**src/rtl/branch_predictor_if.sv**
```systemverilog
// Fetch/Execute signal bundle between the RV32I pipeline and branch_predictor.
// The pipeline side uses the master modport; the predictor uses slave.
interface branch_predictor_if;
    logic [31:0] PCF;
    logic [31:0] PCPlus4F;
    logic        StallD;
    logic        FlushD;
    logic        FlushE;
    logic        BranchE;
    logic        JumpE;
    logic        PCSrcE;
    logic [31:0] PCE;
    logic [31:0] PCTargetE;
    logic [31:0] PCPlus4E;
    logic        PredTakenF;
    logic [31:0] NextPCF;
    logic        MispredictE;
    logic [31:0] RedirectPCE;

    modport master (
        output PCF, PCPlus4F, StallD, FlushD, FlushE, BranchE, JumpE, PCSrcE,
               PCE, PCTargetE, PCPlus4E,
        input  PredTakenF, NextPCF, MispredictE, RedirectPCE
    );

    modport slave (
        input  PCF, PCPlus4F, StallD, FlushD, FlushE, BranchE, JumpE, PCSrcE,
               PCE, PCTargetE, PCPlus4E,
        output PredTakenF, NextPCF, MispredictE, RedirectPCE
    );
endinterface

```
**src/rtl/branch_predictor.sv**
```systemverilog
// Direct-mapped 2-bit-counter branch predictor with Execute-stage redirect.
// Define BP_TAG_EN to store per-entry PC tags; otherwise aliasing PCs share entries.
module branch_predictor #(
    parameter int ENTRIES = 16,
    parameter int IDX_W   = $clog2(ENTRIES)
) (
    input  logic              clk,
    input  logic              rst_n,
    branch_predictor_if.slave bp
);
    localparam int TAG_W = 32 - IDX_W - 2;

    typedef logic [1:0] ctr_t;
    localparam ctr_t CTR_RESET = 2'b01;

    function automatic ctr_t ctr_sat_inc(input ctr_t c);
        return (c == 2'b11) ? c : ctr_t'(c + 2'd1);
    endfunction

    function automatic ctr_t ctr_sat_dec(input ctr_t c);
        return (c == 2'b00) ? c : ctr_t'(c - 2'd1);
    endfunction

    logic [ENTRIES-1:0] valid_q, valid_d;
    ctr_t               ctr_q    [ENTRIES];
    ctr_t               ctr_d    [ENTRIES];
    logic [31:0]        target_q [ENTRIES];
    logic [31:0]        target_d [ENTRIES];

    logic [IDX_W-1:0]   idx_f;
    logic [IDX_W-1:0]   idx_e;
    logic               tag_match_f;
    logic               tag_match_e;
    logic               hit_f;
    logic               pred_taken_f;
    logic               ctl_e;
    logic               alloc_e;

    logic               pred_taken_p1_q, pred_taken_p1_d;
    logic [31:0]        pred_target_p1_q, pred_target_p1_d;
    logic               pred_taken_p2_q, pred_taken_p2_d;
    logic [31:0]        pred_target_p2_q, pred_target_p2_d;

    assign idx_f = bp.PCF[IDX_W+1:2];
    assign idx_e = bp.PCE[IDX_W+1:2];

`ifdef BP_TAG_EN
    logic [TAG_W-1:0] tag_q [ENTRIES];
    logic [TAG_W-1:0] tag_d [ENTRIES];
    logic             unused_pc_bits;

    assign tag_match_f    = (tag_q[idx_f] == bp.PCF[31:IDX_W+2]);
    assign tag_match_e    = (tag_q[idx_e] == bp.PCE[31:IDX_W+2]);
    assign unused_pc_bits = ^{bp.PCF[1:0], bp.PCE[1:0]};
`else
    logic unused_pc_bits;

    assign tag_match_f    = 1'b1;
    assign tag_match_e    = 1'b1;
    assign unused_pc_bits = ^{bp.PCF[31:IDX_W+2], bp.PCF[1:0],
                              bp.PCE[31:IDX_W+2], bp.PCE[1:0]};
`endif

    // Fetch: combinational lookup
    assign hit_f         = valid_q[idx_f] & tag_match_f;
    assign pred_taken_f  = hit_f & ctr_q[idx_f][1];
    assign bp.PredTakenF = pred_taken_f;
    assign bp.NextPCF    = pred_taken_f ? target_q[idx_f] : bp.PCPlus4F;

    // F->D and D->E prediction registers; flush outranks stall
    always_comb begin
        pred_taken_p1_d  = pred_taken_p1_q;
        pred_target_p1_d = pred_target_p1_q;
        if (bp.FlushD) begin
            pred_taken_p1_d  = 1'b0;
            pred_target_p1_d = '0;
        end else if (!bp.StallD) begin
            pred_taken_p1_d  = pred_taken_f;
            pred_target_p1_d = target_q[idx_f];
        end

        pred_taken_p2_d  = bp.FlushE ? 1'b0 : pred_taken_p1_q;
        pred_target_p2_d = bp.FlushE ? '0   : pred_target_p1_q;
    end

    // Execute: resolve against the carried prediction
    assign ctl_e = bp.BranchE | bp.JumpE;

    always_comb begin
        if (ctl_e) begin
            bp.MispredictE = (bp.PCSrcE != pred_taken_p2_q) |
                             (bp.PCSrcE & pred_taken_p2_q & (pred_target_p2_q != bp.PCTargetE));
        end else begin
            bp.MispredictE = pred_taken_p2_q;
        end
        bp.RedirectPCE = (ctl_e & bp.PCSrcE) ? bp.PCTargetE : bp.PCPlus4E;
    end

    assign alloc_e = ~valid_q[idx_e] | ~tag_match_e;

    // Table update from the resolved Execute instruction; jump wins if both flags are set
    always_comb begin
        valid_d  = valid_q;
        ctr_d    = ctr_q;
        target_d = target_q;
`ifdef BP_TAG_EN
        tag_d    = tag_q;
`endif
        if (bp.JumpE) begin
            valid_d[idx_e]  = 1'b1;
            ctr_d[idx_e]    = 2'b11;
            target_d[idx_e] = bp.PCTargetE;
`ifdef BP_TAG_EN
            tag_d[idx_e]    = bp.PCE[31:IDX_W+2];
`endif
        end else if (bp.BranchE) begin
            valid_d[idx_e] = 1'b1;
            if (alloc_e) begin
                ctr_d[idx_e] = bp.PCSrcE ? 2'b10 : 2'b01;
            end else if (bp.PCSrcE) begin
                ctr_d[idx_e] = ctr_sat_inc(ctr_q[idx_e]);
            end else begin
                ctr_d[idx_e] = ctr_sat_dec(ctr_q[idx_e]);
            end
            if (bp.PCSrcE) begin
                target_d[idx_e] = bp.PCTargetE;
            end
`ifdef BP_TAG_EN
            tag_d[idx_e] = bp.PCE[31:IDX_W+2];
`endif
        end else if (pred_taken_p2_q) begin
            valid_d[idx_e] = 1'b0;
        end
    end

    always_ff @(posedge clk or negedge rst_n) begin
        if (!rst_n) begin
            valid_q <= '0;
            for (int i = 0; i < ENTRIES; i++) begin
                ctr_q[i] <= CTR_RESET;
            end
            pred_taken_p1_q <= 1'b0;
            pred_taken_p2_q <= 1'b0;
        end else begin
            valid_q         <= valid_d;
            ctr_q           <= ctr_d;
            pred_taken_p1_q <= pred_taken_p1_d;
            pred_taken_p2_q <= pred_taken_p2_d;
        end
    end

    // Targets and tags are qualified by valid/taken, so they carry no reset
    always_ff @(posedge clk) begin
        target_q         <= target_d;
        pred_target_p1_q <= pred_target_p1_d;
        pred_target_p2_q <= pred_target_p2_d;
`ifdef BP_TAG_EN
        tag_q            <= tag_d;
`endif
    end
endmodule

```
**src/flat_wrapper.sv**
```systemverilog
// flat-port wrapper written by rule: the top's interface ports become plain ports
module branch_predictor_flat 
#(
    parameter int ENTRIES = 16,
    parameter int IDX_W   = $clog2(ENTRIES)
)
  (clk, rst_n, bp_PCF, bp_PCPlus4F, bp_StallD, bp_FlushD, bp_FlushE, bp_BranchE, bp_JumpE, bp_PCSrcE, bp_PCE, bp_PCTargetE, bp_PCPlus4E, bp_PredTakenF, bp_NextPCF, bp_MispredictE, bp_RedirectPCE);
  branch_predictor_if bp_i ();
  input  logic clk;
  input  logic rst_n;
  input wire logic [$bits(bp_i.PCF)-1:0] bp_PCF;
  input wire logic [$bits(bp_i.PCPlus4F)-1:0] bp_PCPlus4F;
  input wire logic [$bits(bp_i.StallD)-1:0] bp_StallD;
  input wire logic [$bits(bp_i.FlushD)-1:0] bp_FlushD;
  input wire logic [$bits(bp_i.FlushE)-1:0] bp_FlushE;
  input wire logic [$bits(bp_i.BranchE)-1:0] bp_BranchE;
  input wire logic [$bits(bp_i.JumpE)-1:0] bp_JumpE;
  input wire logic [$bits(bp_i.PCSrcE)-1:0] bp_PCSrcE;
  input wire logic [$bits(bp_i.PCE)-1:0] bp_PCE;
  input wire logic [$bits(bp_i.PCTargetE)-1:0] bp_PCTargetE;
  input wire logic [$bits(bp_i.PCPlus4E)-1:0] bp_PCPlus4E;
  output wire logic [$bits(bp_i.PredTakenF)-1:0] bp_PredTakenF;
  output wire logic [$bits(bp_i.NextPCF)-1:0] bp_NextPCF;
  output wire logic [$bits(bp_i.MispredictE)-1:0] bp_MispredictE;
  output wire logic [$bits(bp_i.RedirectPCE)-1:0] bp_RedirectPCE;
  assign bp_i.PCF = bp_PCF;
  assign bp_i.PCPlus4F = bp_PCPlus4F;
  assign bp_i.StallD = bp_StallD;
  assign bp_i.FlushD = bp_FlushD;
  assign bp_i.FlushE = bp_FlushE;
  assign bp_i.BranchE = bp_BranchE;
  assign bp_i.JumpE = bp_JumpE;
  assign bp_i.PCSrcE = bp_PCSrcE;
  assign bp_i.PCE = bp_PCE;
  assign bp_i.PCTargetE = bp_PCTargetE;
  assign bp_i.PCPlus4E = bp_PCPlus4E;
  assign bp_PredTakenF = bp_i.PredTakenF;
  assign bp_NextPCF = bp_i.NextPCF;
  assign bp_MispredictE = bp_i.MispredictE;
  assign bp_RedirectPCE = bp_i.RedirectPCE;
  branch_predictor #(.ENTRIES(ENTRIES), .IDX_W(IDX_W)) u_core (.clk(clk), .rst_n(rst_n), .bp(bp_i));
endmodule
```
**config.mk**
```make
export PLATFORM = ihp-sg13g2
export DESIGN_NAME = branch_predictor_flat
export DESIGN_NICKNAME = d
export VERILOG_FILES = /design/src/rtl/branch_predictor_if.sv /design/src/rtl/branch_predictor.sv /design/src/flat_wrapper.sv
export SDC_FILE = /design/constraint.sdc
export NUM_CORES = 1
export LEC_CHECK = 0
export ABC_AREA = 0
export BUFFER_PORTS_ARGS = -buffer_cell sg13g2_buf_2
export CORE_MARGIN = 25
export CORE_UTILIZATION = 35
export DETAILED_ROUTE_END_ITERATION = 10
export PLACE_DENSITY = 0.63
export SLEW_MARGIN = 20
export SYNTH_ARGS = -nofsm -noshare
export SYNTH_HDL_FRONTEND = slang
export SYNTH_SLANG_ARGS = --single-unit
```
**constraint.sdc**
```tcl
create_clock -name clk -period 2.1 [get_ports clk]
set_input_delay 0.42 -clock clk [delete_from_list [all_inputs] [get_ports clk]]
set_output_delay 0.42 -clock clk [all_outputs]
set_load 0.05 [all_outputs]
```
==> results of run 1 <==
Yosys cell counts, drive strengths merged (17+ instances only):
master / number / area share, %
buf: 241 / 4.9
a21oi: 53 / 0.88
a221oi: 17 / 0.45
nor2b: 45 / 0.75
and2: 35 / 0.58
mux4: 171 / 12
o21ai: 63 / 1.0
dfrbpq: 626 / 56
mux2: 579 / 19
nor2: 26 / 0.35
nand2b: 44 / 0.73
nand2: 71 / 0.99
metal layers:
| metal | vias up | routed length, um | track usage, % |
|---|---|---|---|
| Metal5 | - | 11 | 0 |
| Metal4 | 2 | 1499 | 0.07836 |
| Metal3 | 243 | 53280 | 12.74 |
| Metal2 | 8627 | 63010 | 18.45 |
| Metal1 | 9546 | - | - |
cells by family (layout without fill, tap and decap cells):
logic type / Yosys count / after routing
compound gates: 142 / 142
xor+xnor: 32 / 32
buf+inv: 249 / 664
flops: 626 / 626
mux: 750 / 750
other cells: 1 / 576
simple gates: 258 / 258
cell type report:
cell class,count,area [um^2]
fill,8702,88020
sequential,626,30680
multi-input combinational,1182,21170
timing repair buffer,558,6381
clock buffer,98,4445
tie,576,4180
inverter,8,43.55
power groups by stage:
stage                     Clock (uW)  Sequential, uW  Combinational [uW]
final                          10300           20500                5100
after global routing           10800           20700                5500
after CTS                      10400           20500                4850
after detailed placement           0           20600                4760
after global placement             0           20500                4680
after floorplan                    0           20200                3570
registers in the layout (all words and copies together) (netlist names):
signal and count:
u_core.pred_target_p2_q 32, u_core.pred_target_p1_q 32, u_core.ctr_q 32, u_core.target_q 512, u_core.pred_taken_p2_q 1, u_core.pred_taken_p1_q 1, u_core.valid_q 16
per-stage QoR:
step	setup TNS (ns)	hold slack (ns)	instance area (um^2)
final	0	0.2649	66900
after global routing	-2.496	0.1819	66900
after floorplan	0	0.2569	58690
after global placement	-1.801	0.2610	61820
after CTS	-0.1097	0.2139	66400
after detailed placement	-1.397	0.2606	61820
repair_timing:
item / CTS / global route
setup endpoints to repair: 39 / 34
gates resized for setup: 29 / 64
setup buffers: 1 / 0
pin swaps: 5 / 9
worst paths after layout:
path | cells past startpoint | startpoint | to | slack, ns
max in group asynchronous | 3 | rst_n | u_core.pred_taken_p1_q | 1.26
max reg2reg | 7 | u_core.valid_q[13] | u_core.ctr_q[2] | 0.74
min | 1 | u_core.pred_target_p1_q[19] | u_core.pred_target_p2_q[19] | 0.26
min reg2reg | 1 | u_core.pred_target_p1_q[19] | u_core.pred_target_p2_q[19] | 0.26
max | 9 | bp_PCTargetE[1] | bp_MispredictE | 0.02
min in group asynchronous | 1 | rst_n | u_core.ctr_q[17] | 0.29
==> out/metrics.cfg, run 1 <==
[floorplanning]
die_h_um=444.7
tap_cells=0
core_mm2=0.1549
initial_utilization_pct=35.19
fp-row-count=104
io_pins=234
dieArea_mm2=0.1977
die_x_um=444.7

[synth]
syn_avg_cell_area_um2=26.49
synth_warnings=1
yosys_register_bits=626
syn_area_mm2=0.05452
syn_inst=2058
ys.flop_type=dfrbpq_1
synth_xor_xnor_area_share_pct=0.8520
seq_area_frac_synth_pct=56.25
synth_comb_area_leader=multiplexers
synth_mux_area_share_pct=31.22
synth_compound_area_share_pct=2.565
yosysUniqueCellTypes=32
synth-simple-area-share_pct=4.127

[critical_path]
crit_top_cell=buf_2
cp_data_arrival_time_ns=1.66
crit_type=input port to output port
crit_required_ns=1.68
critPathMaxStageDelay_ns=0.23
path_cells=buf_2 -> xor2_1 -> buf_4 -> nor4_1 -> buf_2 -> nand4_1 -> nor4_2 -> a22oi_1 -> buf_8
setup.worst_path.end_class=output port
startpoint_type=input port
cp_slowest_cell=a22oi_1
critPathBufInv=4
path_max_fanout=2
critPathTopFamily=buffers and inverters

[pwr]
power_uw=35940
p_per_area_mw_per_mm2=537.1
power_switching_uw=6638
vdd_ir_drop_max_mv=13.13
pwr-share-clk_pct=28.8
p_leak_uw=6.032
p_int_uw=29290
switching_share_pct=18.47
seq_power_share_pct=57.1
p_comb_share_pct=14.2

[run_status]
outcome=finished with violations
violations=max-fanout violations

[global_route]
grt_pass1_wl_um=170100
grt_max_degree=17
grt_pass1_vias=20270
grtUsageTotal_pct=7.686
antenna_found_initial=0
grt_remaining_overflow=0

[clocking]
clock_latency_ns=0.35
cts_root_buffer=buf_16
cts_max_path_buffers=3
cts_tree=done
path_clk_slew_ns=0.02
cts_max_level=4
cts_buffers=96
cts_hold_buf=0
cts.sink_count=626

[detailed_routing]
drt_first_iter_violations=853
via_per_inst=6.043
vias=18420
wire_per_inst_um=38.65
drcViolationCount=0
final_antenna_net_count=0
firstDrtPassIters=5
drt_wl_total_um=117800

[finish]
nets=3216
layout_common_cells=dfrbpq_1 (617), mux2_1 (579), tiehi (576), buf_1 (228), buf_2 (206)
fin_cells=3048
final_util_pct=43.19
drive_gt1_share_pct=14.73
layout_commonest_cell=dfrbpq_1
syn2layout_area_growth_pct=22.72
antenna_cells=0

[timing]
worst_pin_slew_ns=0.3615
grt_setup_unrepaired=true
setup_viol=0
fin_crit_sh_pct=99.03
fin_crit_ns=2.080
clock.fmax_mhz=480.8
fin_worst_skew_ns=0.01870
drv_fanout=1
finalMaxSlewViolations=0
finalHoldViolCount=0
fin_ws_ns=0.02031
max_slew_margin_pct=85.58

[placed_design]
dp_hpwl_um=91340
gp_congestion=0.5133
port-buffer-count=177
dpl.cell_count=2951
dp_slack_ns=-0.2027

[flow_run]
drv_cap=0

[worst_hold_path]
holdCritPathClass=flip-flop to flip-flop

Note: power is estimated with default switching activity, not from simulation.
==> run 2, diff against run 1 <==
- CELL_PAD_IN_SITES_DETAIL_PLACEMENT: not set -> 1
- CELL_PAD_IN_SITES_GLOBAL_PLACEMENT: not set -> 1
- PLACE_DENSITY: 0.63 -> 0.7
==> run 2 against run 1 <==
Against the previous run: the run still ends with max-fanout violations unresolved; hold slack lost 0.013 ns; global-route usage grew 0.45 points; count of clock-buffer cells in the layout is the same; critical endpoint unchanged; highest routed layer unchanged.
==> out/metrics.cfg, run 2 (synthesized netlist as in run 1, its figures left out) <==
[critical_path]
setup.worst_path.end_class=output port
cp_slowest_cell=nand4_1
cp_data_arrival_time_ns=1.68  ; +0.02 ns
critPathMaxStageDelay_ns=0.20  ; -0.03 ns
startpoint_type=flip-flop
crit_required_ns=1.68  ; about the same
crit_type=flip-flop to output port
path_cells=xor2_1 -> buf_4 -> nor4_2 -> buf_2 -> nand4_1 -> nor4_2 -> a22oi_1 -> buf_4 -> buf_16
path_max_fanout=1  ; -1

[global_route]
use_metal3_pct=13.14  ; +0.40 points
grt_pass1_vias=20820  ; +2.7%
antenna_found_initial=0  ; unchanged
top_usage_layer=Metal2
metal4_usage_pct=0.1038  ; +0.025 points
grt_remaining_overflow=0  ; unchanged
grt_max_degree=17  ; unchanged
use_metal2_pct=19.96  ; +1.5 points
grtUsageTotal_pct=8.139  ; +0.45 points
grt_pass1_wl_um=179800  ; +5.7%

[detailed_routing]
drcViolationCount=0  ; unchanged
wire_per_inst_um=41.06  ; +6.3%
final_antenna_net_count=0  ; unchanged
via_per_inst=6.125  ; +1.4%
drt_first_iter_violations=794  ; -6.9%
firstDrtPassIters=5  ; unchanged
vias=18660  ; +1.3%
drt_wl_total_um=125100  ; +6.2%

[timing]
finalHoldViolCount=0  ; unchanged
grt_setup_unrepaired=true
worst_pin_slew_ns=0.4550  ; +0.09357 ns
fin_worst_skew_ns=0.01098  ; -0.007722 ns
clock.fmax_mhz=476.5  ; -0.90%
fin_crit_sh_pct=99.94  ; +0.90 points
setup_viol=0  ; unchanged
fin_crit_ns=2.099  ; +0.01899 ns
drv_fanout=1  ; unchanged
max_slew_margin_pct=81.85  ; -3.7 points
finalMaxSlewViolations=0  ; unchanged

[pwr]
power_switching_uw=6798  ; +2.4%
p_leak_uw=5.770  ; -4.3%
vdd_ir_drop_max_mv=8.093  ; -38%
p_per_area_mw_per_mm2=539.4  ; +0.43%
p_int_uw=29290  ; about the same
p_comb_share_pct=14.3  ; about the same
seq_power_share_pct=56.9  ; -0.2 points
switching_share_pct=18.84  ; +0.36 points
power_uw=36090  ; +0.43%
pwr-share-clk_pct=28.8  ; about the same

[finish]
antenna_cells=0  ; unchanged
final_util_pct=43.19  ; about the same
layout_common_cells=dfrbpq_1 (611), mux2_1 (579), tiehi (576), buf_1 (231), buf_2 (200)
n_fill_cell=9586  ; +10%
drive_gt1_share_pct=14.80  ; +0.070 points
nets=3215  ; -0.031%
largest_reg_flops=512  ; unchanged
post-route-cell-area_mm2=0.06691  ; about the same
syn2layout_area_growth_pct=22.73  ; about the same
layout_commonest_cell=dfrbpq_1
regMostFlops=u_core.target_q

[floorplanning]
initial_utilization_pct=35.19  ; unchanged
core_mm2=0.1549  ; unchanged
fp-row-count=104  ; unchanged
dieArea_mm2=0.1977  ; unchanged
die_h_um=444.7  ; unchanged
die_x_um=444.7  ; unchanged
tap_cells=0  ; unchanged
io_pins=234  ; unchanged

[clocking]
cts_root_buffer=buf_16
cts_max_level=4  ; unchanged
cts_tree=done
cts.sink_count=626  ; unchanged
clock_latency_ns=0.35  ; about the same
cts_max_path_buffers=3  ; unchanged
cts_buffers=96  ; unchanged
cts_hold_buf=0  ; unchanged
path_clk_slew_ns=0.02  ; about the same

[placed_design]
port-buffer-count=177  ; unchanged
gp_congestion=0.5137  ; about the same
placed_area_mm2=0.06162  ; -0.32%
dp_hpwl_um=95130  ; +4.1%

[flow_run]
drv_cap=0  ; unchanged

[worst_hold_path]
holdCritPathClass=input port to flip-flop

[run_status]
outcome=finished with violations
violations=max-fanout violations

## run 2: changes by cell type in the layout (fill, tap and decap cells not counted), sizes merged
cell  delta
buf      -1
## run 2: what timing repair did
action                                  CTS  global route
gates resized for setup                  73            34
pin swaps                                 6            11
hold endpoints to repair                  0             0
setup buffers                            10             7
endpoints found under the setup margin   34            34
## run 2: worst paths after layout
check                                             from                           to  slack [ns]  depth (start not counted)
max                         u_core.pred_target_p2_q[6]               bp_MispredictE       0.001                          9
min                                          bp_FlushE   u_core.pred_target_p2_q[5]        0.25                          2
min reg2reg                u_core.pred_target_p1_q[30]  u_core.pred_target_p2_q[30]        0.27                          1
min in group asynchronous                        rst_n             u_core.ctr_q[30]        0.32                          1
max reg2reg                         u_core.valid_q[14]       u_core.pred_taken_p1_q        0.60                         11
max in group asynchronous                        rst_n             u_core.ctr_q[25]        1.24                          3
## run 2: metal layers
metal | share of wire (%) | wire (um)
Metal2 | 54 | 68030
Metal3 | 45 | 55740
Metal4 | 1.1 | 1336
Metal5 | 0.0072 | 9
## run 2: critical path, delay by kind of cell, from the launching register on
kind            cells  cell delay, ns
simple gates        3            0.46
compound gates      1            0.15
flops               1            0.17
xor+xnor            1            0.10
buf+inv             4            0.44
## run 2: power by group through the flow
stage                     Combinational (uW)  Clock [uW]  Sequential (uW)
after floorplan                         3570           0            20200
after global placement                  4650           0            20500
after detailed placement                4770           0            20600
after CTS                               5110       10400            20500
after global routing                    5560       10900            20700
final                                   5170       10400            20500
## run 2: area by class of cell
type                            count  area [um^2]  share of cell area [%]
Sequential cell                   626        30690                   45.88
Clock buffer                       98         4445                   6.644
Multi-Input combinational cell   1182        21170                   31.64
Inverter                            8        43.55                 0.06508
Tie cell                          576         4180                   6.248
Timing Repair Buffer              557         6374                   9.527
## run 2: metrics by stage
step | TNS, ns | hold slack [ns] | setup slack [ns] | instances
finish | 0 | 0.2522 | 0.001323 | 3047
global route | -1.973 | 0.1902 | -0.2044 | 3047
CTS | -0.8370 | 0.1800 | -0.1658 | 3044
detailed placement | -3.276 | 0.2641 | -0.1996 | 2937
global placement | -3.712 | 0.2618 | -0.2140 | 2937
floorplan | 0 | 0.2569 | 0.1576 | 2633
==> run 3, diff against run 2 <==
- GPL_TIMING_DRIVEN: not set -> 0
==> run 3 against run 2 <==
Against the previous run: the flow finishes with violations (max-fanout violations, negative setup slack); non-clock buffer count rose by 41; register-to-register slack worse by 0.23 ns; clock skew is 0.0025 ns lower; critical path depth down 1; combinational power increased by 8.3%; setup slack worse by 0.13 ns; count of clock-buffer cells in the layout unchanged; via count increased by 4.5%; critical path type is now input port to output port; critical endpoint unchanged.
==> out/metrics.cfg, run 3 (synthesized netlist as in run 1, its figures left out) <==
[clocking]
cts_root_buffer=buf_16
path_clk_slew_ns=0.02  ; about the same
cts.sink_count=626  ; unchanged
cts_buffers=96  ; unchanged
cts_tree=done
cts_max_level=4  ; unchanged
cts_max_path_buffers=3  ; unchanged
clock_latency_ns=0.35  ; about the same

[critical_path]
setup.worst_path.end_class=output port
critPathTopFamily=simple AND/OR/NAND/NOR gates
critPathBufInv=3  ; -1
path_max_fanout=8  ; +7
crit_required_ns=1.68  ; about the same
cp-startpoint=bp_PCTargetE[10]
cp_slowest_cell=nor4_2
path_cells=buf_1 -> buf_2 -> xor2_1 -> nor4_2 -> nand4_1 -> nor4_2 -> a22oi_1 -> buf_8
crit_top_cell=nor4_2
cp_data_arrival_time_ns=1.81  ; +0.13 ns
critPathMaxStageDelay_ns=0.25  ; +0.05 ns
crit_type=input port to output port
startpoint_type=input port
r2r-start=u_core.ctr_q[26]

[floorplanning]
fp-row-count=104  ; unchanged
tap_cells=0  ; unchanged
die_x_um=444.7  ; unchanged
dieArea_mm2=0.1977  ; unchanged
core_mm2=0.1549  ; unchanged
io_pins=234  ; unchanged
die_h_um=444.7  ; unchanged
initial_utilization_pct=35.19  ; unchanged

[detailed_routing]
wire_per_inst_um=47.06  ; +15%
firstDrtPassIters=5  ; unchanged
drt_first_iter_violations=1064  ; +34%
via_per_inst=6.316  ; +3.1%
final_antenna_net_count=0  ; unchanged
vias=19510  ; +4.5%
drt_wl_total_um=145400  ; +16%
drcViolationCount=0  ; unchanged

[timing]
setup_tns_ns=-1.002  ; -1.002 ns
finalHoldViolCount=0  ; unchanged
fin_crit_sh_pct=106.2  ; +6.3 points
finalMaxSlewViolations=0  ; unchanged
hold_ws_ns=0.2711  ; +0.01891 ns
worst_pin_slew_ns=0.5015  ; +0.04650 ns
clock.fmax_mhz=448.2  ; -5.9%
fin_crit_ns=2.231  ; +0.1324 ns
grt_setup_unrepaired=true
fin_ws_ns=-0.1311  ; -0.1324 ns
setup_viol=30  ; +30
max_slew_margin_pct=80.00  ; -1.9 points
fin_worst_skew_ns=0.008440  ; -0.002540 ns
drv_fanout=1  ; unchanged

[finish]
layout_commonest_cell=dfrbpq_1
layout_common_cells=dfrbpq_1 (622), mux2_1 (578), tiehi (576), buf_1 (251), mux4_1 (171)
nets=3256  ; +1.3%
final_util_pct=44.11  ; +0.92 points
syn2layout_area_growth_pct=25.33
post-route-cell-area_mm2=0.06833  ; +2.1%
n_fill_cell=9492  ; -0.98%
regMostFlops=u_core.target_q
largest_reg_flops=512  ; unchanged
drive_gt1_share_pct=15.09  ; +0.29 points

[worst_hold_path]
hp-start=u_core.pred_target_p1_q[17]
holdCritPathClass=flip-flop to flip-flop

[placed_design]
port-buffer-count=131  ; -26%
placed_area_mm2=0.06129  ; -0.55%
dp_hpwl_um=113400  ; +19%
gp_congestion=0.5081  ; -1.1%

[run_status]
violations=max-fanout violations, negative setup slack
outcome=finished with violations

[pwr]
power_uw=36560  ; +1.3%
p_leak_uw=5.717  ; -0.92%
vdd_ir_drop_max_mv=8.588  ; +6.1%
p_per_area_mw_per_mm2=535.1  ; -0.81%

[global_route]
grt_pass1_wl_um=202000  ; +12%
grt_remaining_overflow=0  ; unchanged
grtUsageTotal_pct=9.462  ; +1.3 points
grt_pass1_vias=21380  ; +2.7%
antenna_found_initial=2  ; +2
grt_max_degree=17  ; unchanged

[flow_run]
drv_cap=0  ; unchanged

run 3: changes by cell type in the layout (fill, tap and decap cells not counted), moves of 2 or more:
cell,before,now
buf_4,41,57
dfrbpq_1,611,622
dfrbpq_2,15,4
buf_2,200,160
buf_8,72,102
nor4_2,3,5
buf_16,111,126
nor4_1,2,0
buf_1,231,251
run 3: repair_timing:
item                                    CTS  global route
setup buffers                            29             6
endpoints found under the setup margin   83            66
hold buffers                              0             0
pin swaps                                13            13
resized for setup                       293            41
gates cloned                              0             0
run 3: per-layer routing:
| layer | global-route usage (%) | up-vias | part of all wire (%) | wire length [um] |
|---|---|---|---|---|
| Metal3 | 14.91 | 304 | 44 | 63410 |
| Metal2 | 23.57 | 9529 | 54 | 79210 |
| Metal4 | 0.1610 | 8 | 1.8 | 2569 |
| Metal5 | 0.03095 | - | 0.12 | 169 |
| Metal1 | - | 9668 | - | - |
run 3: area by class of cell:
class,instances,area [um^2],area share (%)
Timing Repair Buffer,357,4545,6.652
Sequential cell,626,30670,44.89
Buffer,241,3231,4.729
Inverter,8,45.36,0.06639
Multi-Input combinational cell,1182,21200,31.03
Tie cell,576,4180,6.118
Clock buffer,98,4445,6.506
Antenna cell,1,5.443,0.007966
run 3: worst reg2reg max path, stage delays in order (launching register included):
cell,delay (ns)
dfrbpq_1,0.19
mux4_1,0.20
a22oi_1,0.11
nand2_2,0.08
buf_4,0.09
buf_1,0.15
a221oi_1,0.21
nor3_2,0.10
buf_8,0.10
buf_16,0.08
buf_1,0.15
o21ai_1,0.13
run 3: path summary, 6_finish.rpt:
kind / to / slack [ns] / depth (start not counted)
max in group asynchronous: u_core.valid_q[4] / 1.25 / 3
worst max register to register: u_core.ctr_q[12] / 0.37 / 11
worst min-delay path: u_core.pred_target_p2_q[17] / 0.27 / 1
min in group asynchronous: u_core.valid_q[7] / 0.45 / 2
worst max-delay path: bp_MispredictE / -0.13 / 8
worst min register to register: u_core.pred_target_p2_q[17] / 0.27 / 1
run 3: metrics by stage:
| stage | worst slack (ns) | cells |
|---|---|---|
| final | -0.1311 | 3089 |
| after global routing | -0.2672 | 3088 |
| after CTS | -0.2363 | 3085 |
| after detailed placement | -1.233 | 2958 |
| after global placement | -0.5879 | 2764 |
| after floorplan | 0.1576 | 2633 |
run 3: power breakdown:
group	total, uW	internal [uW]	switching, uW
Sequential	20500	19500	998
Combinational	5600	3200	2400
Clock	10400	6780	3640
Total	36600	29500	7040
